## src/rtl/sd_word_sched_if.sv

```systemverilog
// Bundle of word-side, detector-side and result-side signals of sd_word_sched.
// master: the scheduler's view; slave: the environment's view (producer, detector, consumer).
// Ports: in_valid/in_data/in_ready (word in), det_rst/seq_out/det_in (detector),
//        res_valid/res_count/res_ready (result out), busy; res_ovf only with SD_SAT_FLAG_EN.
interface sd_word_sched_if #(
   parameter int WIDTH = 8,
   parameter int CNT_W = 4
);
   logic             in_valid;
   logic [WIDTH-1:0] in_data;
   logic             in_ready;
   logic             det_rst;
   logic             seq_out;
   logic             det_in;
   logic             res_valid;
   logic [CNT_W-1:0] res_count;
   logic             res_ready;
   logic             busy;
`ifdef SD_SAT_FLAG_EN
   logic             res_ovf;

   modport master (
      input  in_valid, in_data, det_in, res_ready,
      output in_ready, det_rst, seq_out, res_valid, res_count, busy, res_ovf
   );
   modport slave (
      output in_valid, in_data, det_in, res_ready,
      input  in_ready, det_rst, seq_out, res_valid, res_count, busy, res_ovf
   );
`else
   modport master (
      input  in_valid, in_data, det_in, res_ready,
      output in_ready, det_rst, seq_out, res_valid, res_count, busy
   );
   modport slave (
      output in_valid, in_data, det_in, res_ready,
      input  in_ready, det_rst, seq_out, res_valid, res_count, busy
   );
`endif
endinterface

```

## src/rtl/sd_word_sched.sv

```systemverilog
// Purpose: feeds parallel words MSB-first into a serial 1011 detector and counts its hits.
// Latency: res_valid rises WIDTH+DET_LAT+1 cycles after the accept cycle; one word per WIDTH+DET_LAT+2.
// Backpressure: in_ready only in IDLE; RESULT holds until res_ready, no bypass to a new word.
// Ports: clk, rst_n (async, active-low), bus (sd_word_sched_if.master).
// Optional feature: define SD_SAT_FLAG_EN to add bus.res_ovf (increment lost to saturation).
module sd_word_sched #(
   parameter int WIDTH   = 8,
   parameter int CNT_W   = 4,
   parameter int DET_LAT = 1
) (
   input  logic             clk,
   input  logic             rst_n,
   sd_word_sched_if.master  bus
);

   localparam int IDX_W = (WIDTH > 1) ? $clog2(WIDTH) : 1;
   localparam int DRN_W = (DET_LAT > 0) ? $clog2(DET_LAT + 1) : 1;
   localparam int POS_W = $clog2(WIDTH + DET_LAT + 1);

   localparam logic [CNT_W-1:0] CNT_MAX  = '1;
   localparam logic [IDX_W-1:0] IDX_LAST = IDX_W'(WIDTH - 1);
   localparam logic [DRN_W-1:0] DRN_LAST = DRN_W'((DET_LAT > 0) ? DET_LAT - 1 : 0);

   typedef enum logic [1:0] {
      IDLE   = 2'd0,
      SHIFT  = 2'd1,
      DRAIN  = 2'd2,
      RESULT = 2'd3
   } state_t;

   state_t           state_q;
   logic [WIDTH-1:0] sh_q;
   logic [IDX_W-1:0] idx_q;
   logic [DRN_W-1:0] drn_q;
   logic [CNT_W-1:0] cnt_q;
   logic [CNT_W-1:0] cnt_d;
   logic             in_ready_q;
   logic             seq_out_q;
   logic             res_valid_q;
   logic             busy_q;

   logic             accept;
   logic             in_win;
   logic             hit;
   logic [POS_W-1:0] pos;

   assign accept = (state_q == IDLE) && in_ready_q && bus.in_valid;

   // pos is the cycle's offset on the SHIFT+DRAIN timeline. The detector output
   // seen at offset p reflects the bit shifted out at offset p-DET_LAT, so the
   // window opens at DET_LAT and covers exactly WIDTH samples.
   always_comb begin
      pos = '0;
      if (state_q == SHIFT) begin
         pos = POS_W'(idx_q);
      end else if (state_q == DRAIN) begin
         pos = POS_W'(WIDTH) + POS_W'(drn_q);
      end
      in_win = ((state_q == SHIFT) || (state_q == DRAIN)) && (pos >= POS_W'(DET_LAT));
   end

   assign hit = in_win && bus.det_in;

   // Count is cleared on accept and saturates instead of wrapping.
   always_comb begin
      cnt_d = cnt_q;
      if (accept) begin
         cnt_d = '0;
      end else if (hit && (cnt_q != CNT_MAX)) begin
         cnt_d = cnt_q + CNT_W'(1);
      end
   end

   always_ff @(posedge clk or negedge rst_n) begin
      if (!rst_n) begin
         state_q     <= IDLE;
         sh_q        <= '0;
         idx_q       <= '0;
         drn_q       <= '0;
         cnt_q       <= '0;
         in_ready_q  <= 1'b0;
         seq_out_q   <= 1'b0;
         res_valid_q <= 1'b0;
         busy_q      <= 1'b0;
      end else begin
         cnt_q <= cnt_d;
         case (state_q)
            IDLE: begin
               seq_out_q  <= 1'b0;
               in_ready_q <= 1'b1;
               if (accept) begin
                  // MSB goes straight onto seq_out; the rest waits in sh_q.
                  seq_out_q  <= bus.in_data[WIDTH-1];
                  sh_q       <= {bus.in_data[WIDTH-2:0], 1'b0};
                  idx_q      <= '0;
                  drn_q      <= '0;
                  in_ready_q <= 1'b0;
                  busy_q     <= 1'b1;
                  state_q    <= SHIFT;
               end
            end
            SHIFT: begin
               if (idx_q == IDX_LAST) begin
                  seq_out_q <= 1'b0;
                  if (DET_LAT > 0) begin
                     state_q <= DRAIN;
                  end else begin
                     res_valid_q <= 1'b1;
                     state_q     <= RESULT;
                  end
               end else begin
                  idx_q     <= idx_q + IDX_W'(1);
                  seq_out_q <= sh_q[WIDTH-1];
                  sh_q      <= {sh_q[WIDTH-2:0], 1'b0};
               end
            end
            DRAIN: begin
               seq_out_q <= 1'b0;
               if (drn_q == DRN_LAST) begin
                  res_valid_q <= 1'b1;
                  state_q     <= RESULT;
               end else begin
                  drn_q <= drn_q + DRN_W'(1);
               end
            end
            RESULT: begin
               seq_out_q <= 1'b0;
               if (bus.res_ready) begin
                  res_valid_q <= 1'b0;
                  busy_q      <= 1'b0;
                  in_ready_q  <= 1'b1;
                  state_q     <= IDLE;
               end
            end
            default: begin
               state_q <= IDLE;
            end
         endcase
      end
   end

`ifdef SD_SAT_FLAG_EN
   logic ovf_q;

   // Sticky for the word: any in-window hit arriving while the count is full.
   always_ff @(posedge clk or negedge rst_n) begin
      if (!rst_n) begin
         ovf_q <= 1'b0;
      end else if (accept) begin
         ovf_q <= 1'b0;
      end else if (hit && (cnt_q == CNT_MAX)) begin
         ovf_q <= 1'b1;
      end
   end

   assign bus.res_ovf = ovf_q;
`endif

   assign bus.in_ready  = in_ready_q;
   assign bus.det_rst   = accept;
   assign bus.seq_out   = seq_out_q;
   assign bus.res_valid = res_valid_q;
   assign bus.res_count = cnt_q;
   assign bus.busy      = busy_q;

endmodule
```

## src/flat_wrapper.sv

```systemverilog
// flat-port wrapper written by rule: the top's interface ports become plain ports
module sd_word_sched_flat 
#(
   parameter int WIDTH   = 8,
   parameter int CNT_W   = 4,
   parameter int DET_LAT = 1
)
  (clk, rst_n, bus_in_valid, bus_in_data, bus_det_in, bus_res_ready, bus_in_ready, bus_det_rst, bus_seq_out, bus_res_valid, bus_res_count, bus_busy);
  sd_word_sched_if #(.WIDTH(WIDTH), .CNT_W(CNT_W)) bus_i ();
  input  logic clk;
  input  logic rst_n;
  input wire logic [$bits(bus_i.in_valid)-1:0] bus_in_valid;
  input wire logic [$bits(bus_i.in_data)-1:0] bus_in_data;
  input wire logic [$bits(bus_i.det_in)-1:0] bus_det_in;
  input wire logic [$bits(bus_i.res_ready)-1:0] bus_res_ready;
  output wire logic [$bits(bus_i.in_ready)-1:0] bus_in_ready;
  output wire logic [$bits(bus_i.det_rst)-1:0] bus_det_rst;
  output wire logic [$bits(bus_i.seq_out)-1:0] bus_seq_out;
  output wire logic [$bits(bus_i.res_valid)-1:0] bus_res_valid;
  output wire logic [$bits(bus_i.res_count)-1:0] bus_res_count;
  output wire logic [$bits(bus_i.busy)-1:0] bus_busy;
  assign bus_i.in_valid = bus_in_valid;
  assign bus_i.in_data = bus_in_data;
  assign bus_i.det_in = bus_det_in;
  assign bus_i.res_ready = bus_res_ready;
  assign bus_in_ready = bus_i.in_ready;
  assign bus_det_rst = bus_i.det_rst;
  assign bus_seq_out = bus_i.seq_out;
  assign bus_res_valid = bus_i.res_valid;
  assign bus_res_count = bus_i.res_count;
  assign bus_busy = bus_i.busy;
  sd_word_sched #(.WIDTH(WIDTH), .CNT_W(CNT_W), .DET_LAT(DET_LAT)) u_core (.clk(clk), .rst_n(rst_n), .bus(bus_i));
endmodule
```

## config.mk

```make
export PLATFORM = ihp-sg13g2
export DESIGN_NAME = sd_word_sched_flat
export DESIGN_NICKNAME = d
export VERILOG_FILES = /design/src/rtl/sd_word_sched_if.sv /design/src/rtl/sd_word_sched.sv /design/src/flat_wrapper.sv
export SDC_FILE = /design/constraint.sdc
export NUM_CORES = 1
export LEC_CHECK = 0
export BUFFER_PORTS_ARGS = -buffer_cell sg13g2_buf_2
export CORE_AREA = 18 18 81 84
export CTS_CLUSTER_DIAMETER = 60
export DETAILED_ROUTE_END_ITERATION = 12
export DIE_AREA = 0 0 99 102
export HOLD_SLACK_MARGIN = 0.02
export PLACE_DENSITY = 0.7
export SLEW_MARGIN = 20
export SYNTH_ARGS = -nofsm -noshare
export SYNTH_HDL_FRONTEND = slang
export SYNTH_SLANG_ARGS = --single-unit
```

## constraint.sdc

```tcl
create_clock -name clk -period 1.3 [get_ports clk]
set_input_delay 0 -clock clk [delete_from_list [all_inputs] [get_ports clk]]
set_output_delay 0 -clock clk [all_outputs]
set_load 0.02 [all_outputs]
```

After elaboration in Yosys (flattened, before gate mapping)
Index checks and enable logic that the tools add are counted.

storage, ports and cells
  bits of input ports = 13
  output and inout port bits = 9
  flip-flop bits (word level) = 22

cells by class
  magnitude comparators = 1
  $add $sub $neg = 4
  reductions and logical operators = 19
  mux-type cells = 29
  equality and inequality tests = 10

operators by type and width
  operator             number
  $mux 4               4
  $mux 8               2
  $pmux 8 s2           1
  $ne 2x2->1 const B   5
  $reduce_bool 2->1    5
  $mux 1               9
  $reduce_and 3->1     3
  $mux 2               4
  $pmux 1 s2           4
  $pmux 2 s4           1
  $mux 3               2
  $pmux 3 s2           1
  $logic_and 1x1->1    5
  $add 4x1->4 const A  1
  $add 4x1->4 const B  1
  $eq 2x2->1 const B   2
  $ge 4x1->1 const B   1
  $ne 4x4->1 const B   1
  $reduce_and 2->1     2
  $reduce_and 4->1     1
  $add 3x1->3 const B  1
  $eq 3x3->1 const B   1
  $pmux 1 s3           1
  $eq 2x1->1 const B   1
  other kinds (4)      4

Longest topological paths before layout
Gate-level depths: netlist of the first run.

  word-level depth = 9
  mapped depth = 6
  depth with buffers taken out = 4

Worst setup path before layout of the first run
No wires, ideal clock.

  path type = register -> register
  start = register u_core.state_q[0]
  end = register u_core.sh_q[2]
  arrival = 818 ps
  period minus slack after synthesis = 940 ps
  cell stages (with the launch flop) = 6
  setup slack = 360 ps
  data required time = 1,178 ps
  library setup time = 122 ps
  buffers on the path = 1
  path through = dfrbpq_1 > nor2b_2 > and2_2 > or2_1 > buf_8 > mux2_1

on the way
  word-level cells in the longest chain between the ends = 5
  elaborated cells between the ends (all ways) = 9
  classes of those cells = eq/ne: 3; mux: 1; reduce/logical: 5

ends and longest elaborated chain
  what                             line                                      source
  start, declared                  sd_word_sched.sv:31                       state_t state_q;
  start signal, assigned           sd_word_sched.sv:76                       state_q <= IDLE;
  start signal, assigned           sd_word_sched.sv:99                       state_q <= SHIFT;
  start signal, assigned           sd_word_sched.sv:106                      state_q <= DRAIN;
  $logic_not 2->1                  sd_word_sched.sv:47, sd_word_sched.sv:87
  $logic_and 1x1->1 (2 in series)  sd_word_sched.sv:47                       assign accept = (state_q == IDLE) && in_ready_q && bus.in_valid;
  $ne 2x2->1 (no line)             --
  $reduce_and 3->1 (no line)       --
  end signal, assigned             sd_word_sched.sv:94                       sh_q <= {bus.in_data[WIDTH-2:0], 1'b0};
  end signal, assigned             sd_word_sched.sv:114                      sh_q <= {sh_q[WIDTH-2:0], 1'b0};
  end, declared                    sd_word_sched.sv:32                       logic [WIDTH-1:0] sh_q;

Several ways; a longest one is shown, not always the timed one.
A chain may end at the register's enable or synchronous reset.

Worst setup path after layout of the first run
  start = register u_core.state_q[0]
  end = register u_core.sh_q[6]

Same word-level chain as after synthesis.

==> out/qor.csv, run 1 <==
stage;metric;value;unit
run_status;status;finished clean;
critical_path;end_kind;register;
critical_path;worst-r2r-setup-slack;180;ps
critical_path;path_max_fanout;8;
route;wl;2900;µm
pwr;power;2.45;mW
finish;drive_gt1_frac;0.236;
grt;grt_pass1_wl;4890;µm
route;drtIter0Drc;73;
critical_path;max_stage_delay;270;ps
timing;tns;0;ps
place;portBuffers;21;
route;routed_via_density;5.88;
timing;fmax;0.894;GHz
timing;slew_headroom;0.895;
cts;h-tree-depth;2;
grt;antenna_found_initial;0;
synth;netlist_instances;95;
finish;n_antenna_cell;0;
synth;yosysSeqAreaShare;0.548;
critical_path;setup.worst_path.class;reg -> reg;
route;post-route-drc-count;0;
grt;grt_max_degree;9;
timing;hold_viol;0;
critical_path;cp-start-kind;register;
timing;worstMarginPinSlew;264;ps
cts;clock_sinks;20;
place;postPlaceCellArea;1960;µm²
floorplanning;rows;17;
route;vias;747;
place;hpwl;2160;µm
critical_path;required;1380;ps
synth;synth.top_cell.area_share;0.548;
critical_path;cp_slowest_cell;dfrbpq_1;
timing;setup_viol;0;
floorplanning;ios;22;
synth;synthDistinctLibCells;23;
timing;period_minus_slack;1120;ps
worst_hold_path;hp-class;in -> reg;
cts;post_cts_resized;0;
floorplanning;dieArea;10100;µm²
route;ant_nets;0;
grt;metal2_usage;0.107;
grt;grt_busiest_layer;Metal2;
timing;skew;3.96;ps
synth;ys_ff_latch;20;
synth;yosysWarnings;1;
pwr;power.leakage;131;nW
grt;use_metal3;0.0758;
grt;use_metal4;0;
synth;synthTopCellsByArea;dfrbpq_1 (55%), mux2_1 (12%), a21oi_1 (3.6%);
timing;drv_fanout;0;
timing;rsz0062_at_grt;false;
floorplanning;taps;0;
finish;layout_common_cells;buf_2 (26), dfrbpq_1 (20), mux2_1 (12);
floorplanning;initial_utilization;0.446;
synth;synth_top_area_cell;dfrbpq_1;
synth;avgSynthCellArea;18.8;µm²
route;wl_per_cell;22.8;µm
floorplanning;die-width;99;µm
critical_path;crit_chain;nor2b_2 > and2_2 > or2_1 > mux2_1;
cts;cts_tree;built;
cts;post_cts.repair.setup_buffers;0;
place;place_congestion;0.456;
cts;cts_buffers;5;
job;max_cap_violations;0;
finish;area_delta_synth_final;15.1;%
cts;clk_pin_slew;60;ps
grt;grt_pass1_vias;815;
cts;clock_latency;190;ps
timing;fin_crit_sh;0.860;
critical_path;arrival;1200;ps
route;drt_pass1_iterations;4;
synth;syn-num-nets;108;
finish;design_area;2060;µm²
floorplanning;core_area;4010;µm²
pwr;peakVddDrop;4.28;mV
finish;fin_nets;142;
finish;final_common_cell;buf_2;
floorplanning;die_h;102;µm
cts;cts_buffer_depth;2;
timing;slew_viol_final;0;
synth;syn-cell-area;1790;µm²
grt;grt_overflow;0;
cts;cts-root-buf;buf_2;
grt;track_usage;0.0451;
pwr;power_per_cell_area;1190;nW/µm²
==> path summary, 6_finish.rpt <==
path / from / endpoint / cells past startpoint
setup reg to reg: u_core.state_q[0]$_DFFE_PN0P_ / u_core.sh_q[6]$_DFFE_PN0P_ / 4
min in group asynchronous: rst_n / u_core.sh_q[3]$_DFFE_PN0P_ / 1
setup / recovery: u_core.state_q[0]$_DFFE_PN0P_ / u_core.sh_q[6]$_DFFE_PN0P_ / 4
hold / removal: bus_in_valid / u_core.state_q[0]$_DFFE_PN0P_ / 3
max in group asynchronous: rst_n / u_core.bus.res_valid$_DFFE_PN0P_ / 2
hold reg to reg: u_core.bus.res_valid$_DFFE_PN0P_ / u_core.bus.res_valid$_DFFE_PN0P_ / 1
==> metrics by stage <==
step | worst slack [ps] | std cells | util | hold WS, ps
floorplan | 360 | 95 | - | 95.6
global placement | 241 | 119 | 0.490 | 179
detailed placement | 193 | 119 | 0.490 | 179
CTS | 185 | 127 | 0.513 | 30.3
global route | 70.6 | 127 | 0.513 | 35.8
finish | 182 | 127 | 0.513 | 42.9
==> kinds of logic after synthesis <==
| logic type | after synthesis | synth area share |
|---|---|---|
| AO/OA/AOI/OAI | 19 | 0.107 |
| buffers and inverters | 13 | 0.0640 |
| flip-flops | 20 | 0.548 |
| multiplexers | 12 | 0.122 |
| AND/OR/NAND/NOR | 31 | 0.159 |
==> per-layer routing <==
metal / wire length (µm) / part of all wire
Metal3: 1360 / 0.47
Metal2: 1490 / 0.51
Metal4: 47 / 0.016
Metal5: 0 / 0
==> Yosys cell counts (all sizes together) <==
master and instances:
or2 1, o21ai 7, a221oi 1, nand4 2, and4 2, mux2 12, a21oi 7, and2 1
nand2 6, nand2b 2, dfrbpq 20, inv 9, a21o 2, buf 4, nor3 2, or3 1
a22oi 2, nor2b 4, nor2 7, nand3 3
==> sequential cells by signal, summed over array words and instances, names as in the netlist <==
register              flops
u_core.idx_q              3
u_core.bus.res_valid      1
u_core.bus.busy           1
u_core.sh_q               7
u_core.bus.in_ready       1
u_core.bus.seq_out        1
u_core.state_q            2
u_core.bus.res_count      4
==> critical path, delay by kind of cell, from the launching register on <==
kind / cells / cell delay (ps)
DFF: 1 / 270
muxes: 1 / 200
and+or+nand+nor: 3 / 520
==> layout make-up <==
type | count | area [µm²]
sequential | 20 | 980
inverter | 9 | 49.0
fill | 239 | 1950
multi-input combinational | 62 | 693
timing repair buffer | 31 | 290
clock buffer | 5 | 45.4
==> power breakdown <==
group	switching, mW	internal (mW)	total, mW
clock	0.126	0.0765	0.203
combinational	0.395	0.444	0.839
sequential	0.156	1.26	1.41
==> what timing repair did <==
| item | 4_1_cts | 5_1_grt |
|---|---|---|
| endpoints found under the hold margin | 3 | 0 |
| hold buffers | 3 | 0 |
| endpoints found under the setup margin | 0 | 0 |
Power figures use the tool's default switching activity.
==> run 2, diff against run 1 <==
Settings changed: CTS_BUF_LIST set to sg13g2_buf_4 sg13g2_buf_8.
==> run 2 against run 1 <==
- sequential share of layout area down 0.25 points
- critical path depth unchanged
- hold slack worse by 8.6 ps
- first-iteration DRC count increased by 6.8%
- global-route usage down 0.052 points
- routed wire length shrank 0.97%
- via count fell by 2.0%
- sequential power about the same
- largest cell class unchanged
==> out/qor.csv, run 2 (synthesis results as in run 1) <==
stage;metric;value;unit;change
run_status;status;finished clean;;
cts;cts_buffers;5;;unchanged
grt;grt_pass1_vias;806;;-1.1%
timing;rsz0062_at_grt;false;;
pwr;power;2.52;mW;+2.6%
finish;fin_nets;141;;-0.70%
route;vias;732;;-2.0%
cts;post_cts_resized;0;;unchanged
timing;slew_headroom;0.894;;-0.000970
finish;final_common_cell;buf_2;;
finish;fillers;236;;-1.3%
finish;n_antenna_cell;0;;unchanged
timing;worstMarginPinSlew;266;ps;+2.43 ps
grt;grt_overflow;0;;unchanged
floorplanning;ios;22;;unchanged
place;portBuffers;21;;unchanged
grt;grt_max_degree;9;;unchanged
finish;largest_reg_flops;7;;unchanged
timing;skew;1.12;ps;-2.83 ps
floorplanning;core_area;4010;µm²;unchanged
finish;drive_gt1_frac;0.238;;+0.00187
timing;drv_fanout;0;;unchanged
timing;fin_crit_sh;0.848;;-0.0126
cts;clock_latency;180;ps;about the same
grt;antenna_found_initial;0;;unchanged
critical_path;setup.worst_path.class;reg -> reg;;
pwr;power_per_cell_area;1220;nW/µm²;+2.1%
critical_path;path_max_fanout;8;;unchanged
route;routed_via_density;5.81;;-1.2%
route;post-route-drc-count;0;;unchanged
route;drt_pass1_iterations;4;;unchanged
grt;grt_pass1_wl;4870;µm;-0.43%
timing;fmax;0.907;GHz;+1.5%
cts;cts-root-buf;buf_4;;
finish;layout_common_cells;buf_2 (21), dfrbpq_1 (20), mux2_1 (12);;
floorplanning;rows;17;;unchanged
cts;cts_tree;built;;
grt;track_usage;0.0445;;-0.000521
route;wl_per_cell;22.8;µm;-0.18%
floorplanning;taps;0;;unchanged
job;max_cap_violations;0;;unchanged
timing;tns;0;ps;unchanged
route;drtIter0Drc;78;;+6.8%
cts;clk_pin_slew;40;ps;-20 ps
pwr;peakVddDrop;5.36;mV;+25%
cts;h-tree-depth;2;;unchanged
timing;period_minus_slack;1100;ps;-16.4 ps
critical_path;required;1370;ps;about the same
route;wl;2870;µm;-0.97%
cts;cts_buffer_depth;2;;unchanged
critical_path;cp-start-kind;register;;
cts;postCtsHoldBufs;2;;-1
floorplanning;dieArea;10100;µm²;unchanged
worst_hold_path;hp-class;in -> reg;;
finish;top_register;u_core.sh_q;;
floorplanning;die_h;102;µm;unchanged
finish;area_delta_synth_final;15.7;%;
critical_path;end_kind;register;;
floorplanning;die-width;99;µm;unchanged
route;ant_nets;0;;unchanged
floorplanning;initial_utilization;0.446;;unchanged
place;place_congestion;0.456;;unchanged
cts;clock_sinks;20;;unchanged
timing;slew_viol_final;0;;unchanged
timing;setup_viol;0;;unchanged
cts;post_cts.repair.setup_buffers;0;;unchanged
pwr;power.leakage;132;nW;+0.29%
critical_path;arrival;1170;ps;-30 ps
timing;hold_viol;0;;unchanged
place;hpwl;2160;µm;unchanged
## run 2: cell count changes in the layout (fill, tap and decap cells not counted), sizes merged
cell | previous run | this run
dlygate4sd3 | 3 | 2
## run 2: path summary, 6_finish.rpt
| path | from | endpoint | slack, ps | cells after the start |
|---|---|---|---|---|
| setup / recovery | u_core.state_q[0]$_DFFE_PN0P_ | u_core.sh_q[3]$_DFFE_PN0P_ | 200 | 4 |
| max in group asynchronous | rst_n | u_core.bus.res_valid$_DFFE_PN0P_ | 960 | 2 |
| hold reg to reg | u_core.bus.res_valid$_DFFE_PN0P_ | u_core.bus.res_valid$_DFFE_PN0P_ | 310 | 1 |
| hold / removal | bus_det_in | u_core.bus.res_count[0]$_DFFE_PN0P_ | 30 | 3 |
| min in group asynchronous | rst_n | u_core.sh_q[3]$_DFFE_PN0P_ | 70 | 1 |
| setup reg to reg | u_core.state_q[0]$_DFFE_PN0P_ | u_core.sh_q[3]$_DFFE_PN0P_ | 200 | 4 |
## run 2: metrics by stage
step | std cells | hold WS [ps] | setup slack (ps) | area, µm² | util
CTS | 126 | 28.4 | 190 | 2070 | 0.516
floorplan | 95 | 95.6 | 360 | 1790 | -
detailed placement | 119 | 179 | 193 | 1960 | 0.490
global placement | 119 | 179 | 241 | 1960 | 0.490
global route | 126 | 24.5 | 89.8 | 2070 | 0.516
finish | 126 | 34.3 | 198 | 2070 | 0.516
## run 2: metal layers
layer,global-route usage,vias up,routed length (µm)
Metal1,-,403,-
Metal5,0,-,0
Metal4,0,0,35
Metal2,0.108,323,1480
Metal3,0.0736,6,1360
## run 2: power by group
group / total, mW / internal, mW / switching, mW
clock: 0.267 / 0.141 / 0.126
combinational: 0.835 / 0.442 / 0.392
sequential: 1.42 / 1.26 / 0.156
total: 2.52 / 1.85 / 0.674
## run 2: layout make-up
class | count | area, µm² | share of cell area
multi-input cells | 62 | 693 | 0.335
repair buffers | 30 | 274 | 0.132
inverters | 9 | 49.0 | 0.0237
flip-flops and latches | 20 | 980 | 0.474
clock buffers | 5 | 72.6 | 0.0351
## run 2: critical path, cell delays in order, from the launching register on
cell and delay, ps:
dfrbpq_1 260, nor2b_2 180, and2_2 140, or2_1 200, mux2_1 200
==> run 3, diff against run 2 <==
Settings changed: PLACE_DENSITY 0.7 to 0.72.
Clock period 1.3 ns to 0.9 ns, I/O delays scaled along.
==> run 3 against run 2 <==
- combinational power rose by 86%
- largest power group unchanged
- clock-buffer cell count is the same
- register-to-register slack lost 240 ps
- utilization up 5.2 points
- sequential share of layout area down 4.1 points
- final area is 10% higher
- clock power up 55%
- setup slack worse by 240 ps
- routed wire length grew 11%
- highest routed layer unchanged
- critical endpoint is now u_core.bus.res_count[1]$_DFFE_PN0P_
- the run now ends with setup timing unresolved
- via count is 11% higher
- clock skew increased by 2.2 ps
- sequential power up 42%
==> out/qor.csv, run 3 (synthesis results as in run 1) <==
stage;metric;value;unit;change
route;drtIter0Drc;36;;-54%
finish;fin_nets;161;;+14%
critical_path;setup.worst_path.class;reg -> reg;;
place;hpwl;2330;µm;+8.2%
grt;antenna_found_initial;0;;unchanged
finish;n_antenna_cell;0;;unchanged
finish;layout_common_cells;buf_2 (26), buf_1 (21), dfrbpq_1 (17);;
timing;setup_slack;-46.9;ps;-245 ps
critical_path;cp-start-kind;register;;
finish;top_register;u_core.sh_q;;
timing;fmax;1.06;GHz;+16%
timing;fin_hold_ws;30.7;ps;-3.65 ps
grt;grt_pass1_wl;5280;µm;+8.6%
floorplanning;die-width;99;µm;unchanged
critical_path;arrival;980;ps;-190 ps
critical_path;required;940;ps;-430 ps
run_status;violations;setup timing;;
run_status;status;complete, but fails checks;;
floorplanning;rows;17;;unchanged
finish;fin_util;0.568;;+0.0520
timing;skew;3.31;ps;+2.19 ps
cts;cts_buffer_depth;2;;unchanged
route;wl_per_cell;21.4;µm;-6.2%
critical_path;end_kind;register;;
floorplanning;die_h;102;µm;unchanged
route;drt_pass1_iterations;2;;-2
floorplanning;taps;0;;unchanged
cts;clock_latency;180;ps;about the same
route;ant_nets;0;;unchanged
timing;slew_headroom;0.907;;+0.0131
place;portBuffers;21;;unchanged
critical_path;path_max_fanout;4;;-4
route;routed_via_density;5.44;;-6.4%
cts;clock_sinks;20;;unchanged
grt;track_usage;0.0478;;+0.00323
worst_hold_path;hp-class;in -> async;;
grt;grt_pass1_vias;869;;+7.8%
timing;fin_crit_sh;1.05;;+0.204
route;wl;3180;µm;+11%
timing;rsz0062_at_grt;true;;
cts;h-tree-depth;2;;unchanged
place;place_congestion;0.453;;-0.50%
floorplanning;ios;22;;unchanged
timing;worstMarginPinSlew;233;ps;-32.8 ps
job;max_cap_violations;0;;unchanged
cts;clk_pin_slew;40;ps;about the same
grt;grt_max_degree;9;;unchanged
grt;grt_overflow;0;;unchanged
pwr;power.leakage;121;nW;-7.9%
cts;cts_tree;built;;
timing;slew_viol_final;0;;unchanged
pwr;peakVddDrop;9.83;mV;+83%
finish;drive_gt1_frac;0.289;;+0.0505
floorplanning;initial_utilization;0.446;;unchanged
finish;final_common_cell;buf_2;;
finish;largest_reg_flops;7;;unchanged
pwr;power_per_cell_area;1750;nW/µm²;+44%
timing;period_minus_slack;947;ps;-155 ps
route;post-route-drc-count;0;;unchanged
floorplanning;core_area;4010;µm²;unchanged
cts;cts_buffers;5;;unchanged
timing;hold_viol;0;;unchanged
floorplanning;dieArea;10100;µm²;unchanged
timing;setup_viol;4;;+4
route;vias;810;;+11%
cts;cts-root-buf;buf_4;;
timing;drv_fanout;0;;unchanged
finish;area_delta_synth_final;27.4;%;
-- run 3: cell count changes in the layout (fill, tap and decap cells not counted), sizes merged --
| cell | previous run | this run |
|---|---|---|
| buf | 33 | 53 |
| inv | 9 | 12 |
-- run 3: layout make-up --
type / count / area, µm²
timing repair buffer: 50 / 445
fill: 224 / 1730
inverter: 9 / 49.0
sequential: 20 / 985
multi-input combinational: 62 / 709
clock inverter: 3 / 16.3
clock buffer: 5 / 72.6
-- run 3: stage by stage --
| step | power, mW | area, µm² | std cells | TNS, ps | worst slack (ps) |
|---|---|---|---|---|---|
| after floorplan | 3.04 | 1790 | 95 | -8.76 | -1.49 |
| after global placement | 3.43 | 2090 | 134 | -187 | -27.9 |
| after detailed placement | 3.48 | 2090 | 134 | -301 | -49.5 |
| after CTS | 3.96 | 2250 | 147 | -64.1 | -40.0 |
| after global routing | 4.26 | 2280 | 149 | -700 | -104 |
| final | 3.99 | 2280 | 149 | -72.3 | -46.9 |
-- run 3: timing repair --
item,CTS,global route
gates resized for setup,5,5
hold endpoints to repair,2,0
setup buffers,3,4
endpoints found under the setup margin,11,18
pin swaps,6,4
hold buffers,2,0
-- run 3: where the power goes --
group / internal [mW] / switching [mW]
registers: 1.83 / 0.188
clock network: 0.214 / 0.201
logic: 0.840 / 0.713
-- run 3: routing by layer --
layer | wire, µm | up-vias | GRT usage
Metal1 | - | 452 | -
Metal2 | 2010 | 352 | 0.131
Metal3 | 1150 | 6 | 0.0658
Metal4 | 23 | 0 | 0.000940
Metal5 | 0 | - | 0
-- run 3: path summary, 6_finish.rpt --
| path | from | to | slack [ps] | cells past startpoint |
|---|---|---|---|---|
| setup / recovery | u_core.state_q[0]$_DFFE_PN0P_ | u_core.bus.res_count[1]$_DFFE_PN0P_ | -50 | 5 |
| hold / removal | rst_n | u_core.idx_q[1]$_DFFE_PN0P_ | 30 | 1 |
| setup reg to reg | u_core.state_q[0]$_DFFE_PN0P_ | u_core.bus.res_count[1]$_DFFE_PN0P_ | -50 | 5 |
| hold reg to reg | u_core.sh_q[7]$_DFFE_PN0P_ | u_core.bus.seq_out$_DFF_PN0_ | 310 | 2 |
| max in group asynchronous | rst_n | u_core.bus.res_valid$_DFFE_PN0P_ | 570 | 2 |
| min in group clk | bus_det_in | u_core.bus.res_count[0]$_DFFE_PN0P_ | 70 | 3 |
-- run 3: worst max-delay path, stage by stage, from the launching register on --
cell,delay (ps)
dfrbpq_2,200
nor2b_2,110
buf_2,80
a21o_2,110
nand3_1,110
a221oi_1,190
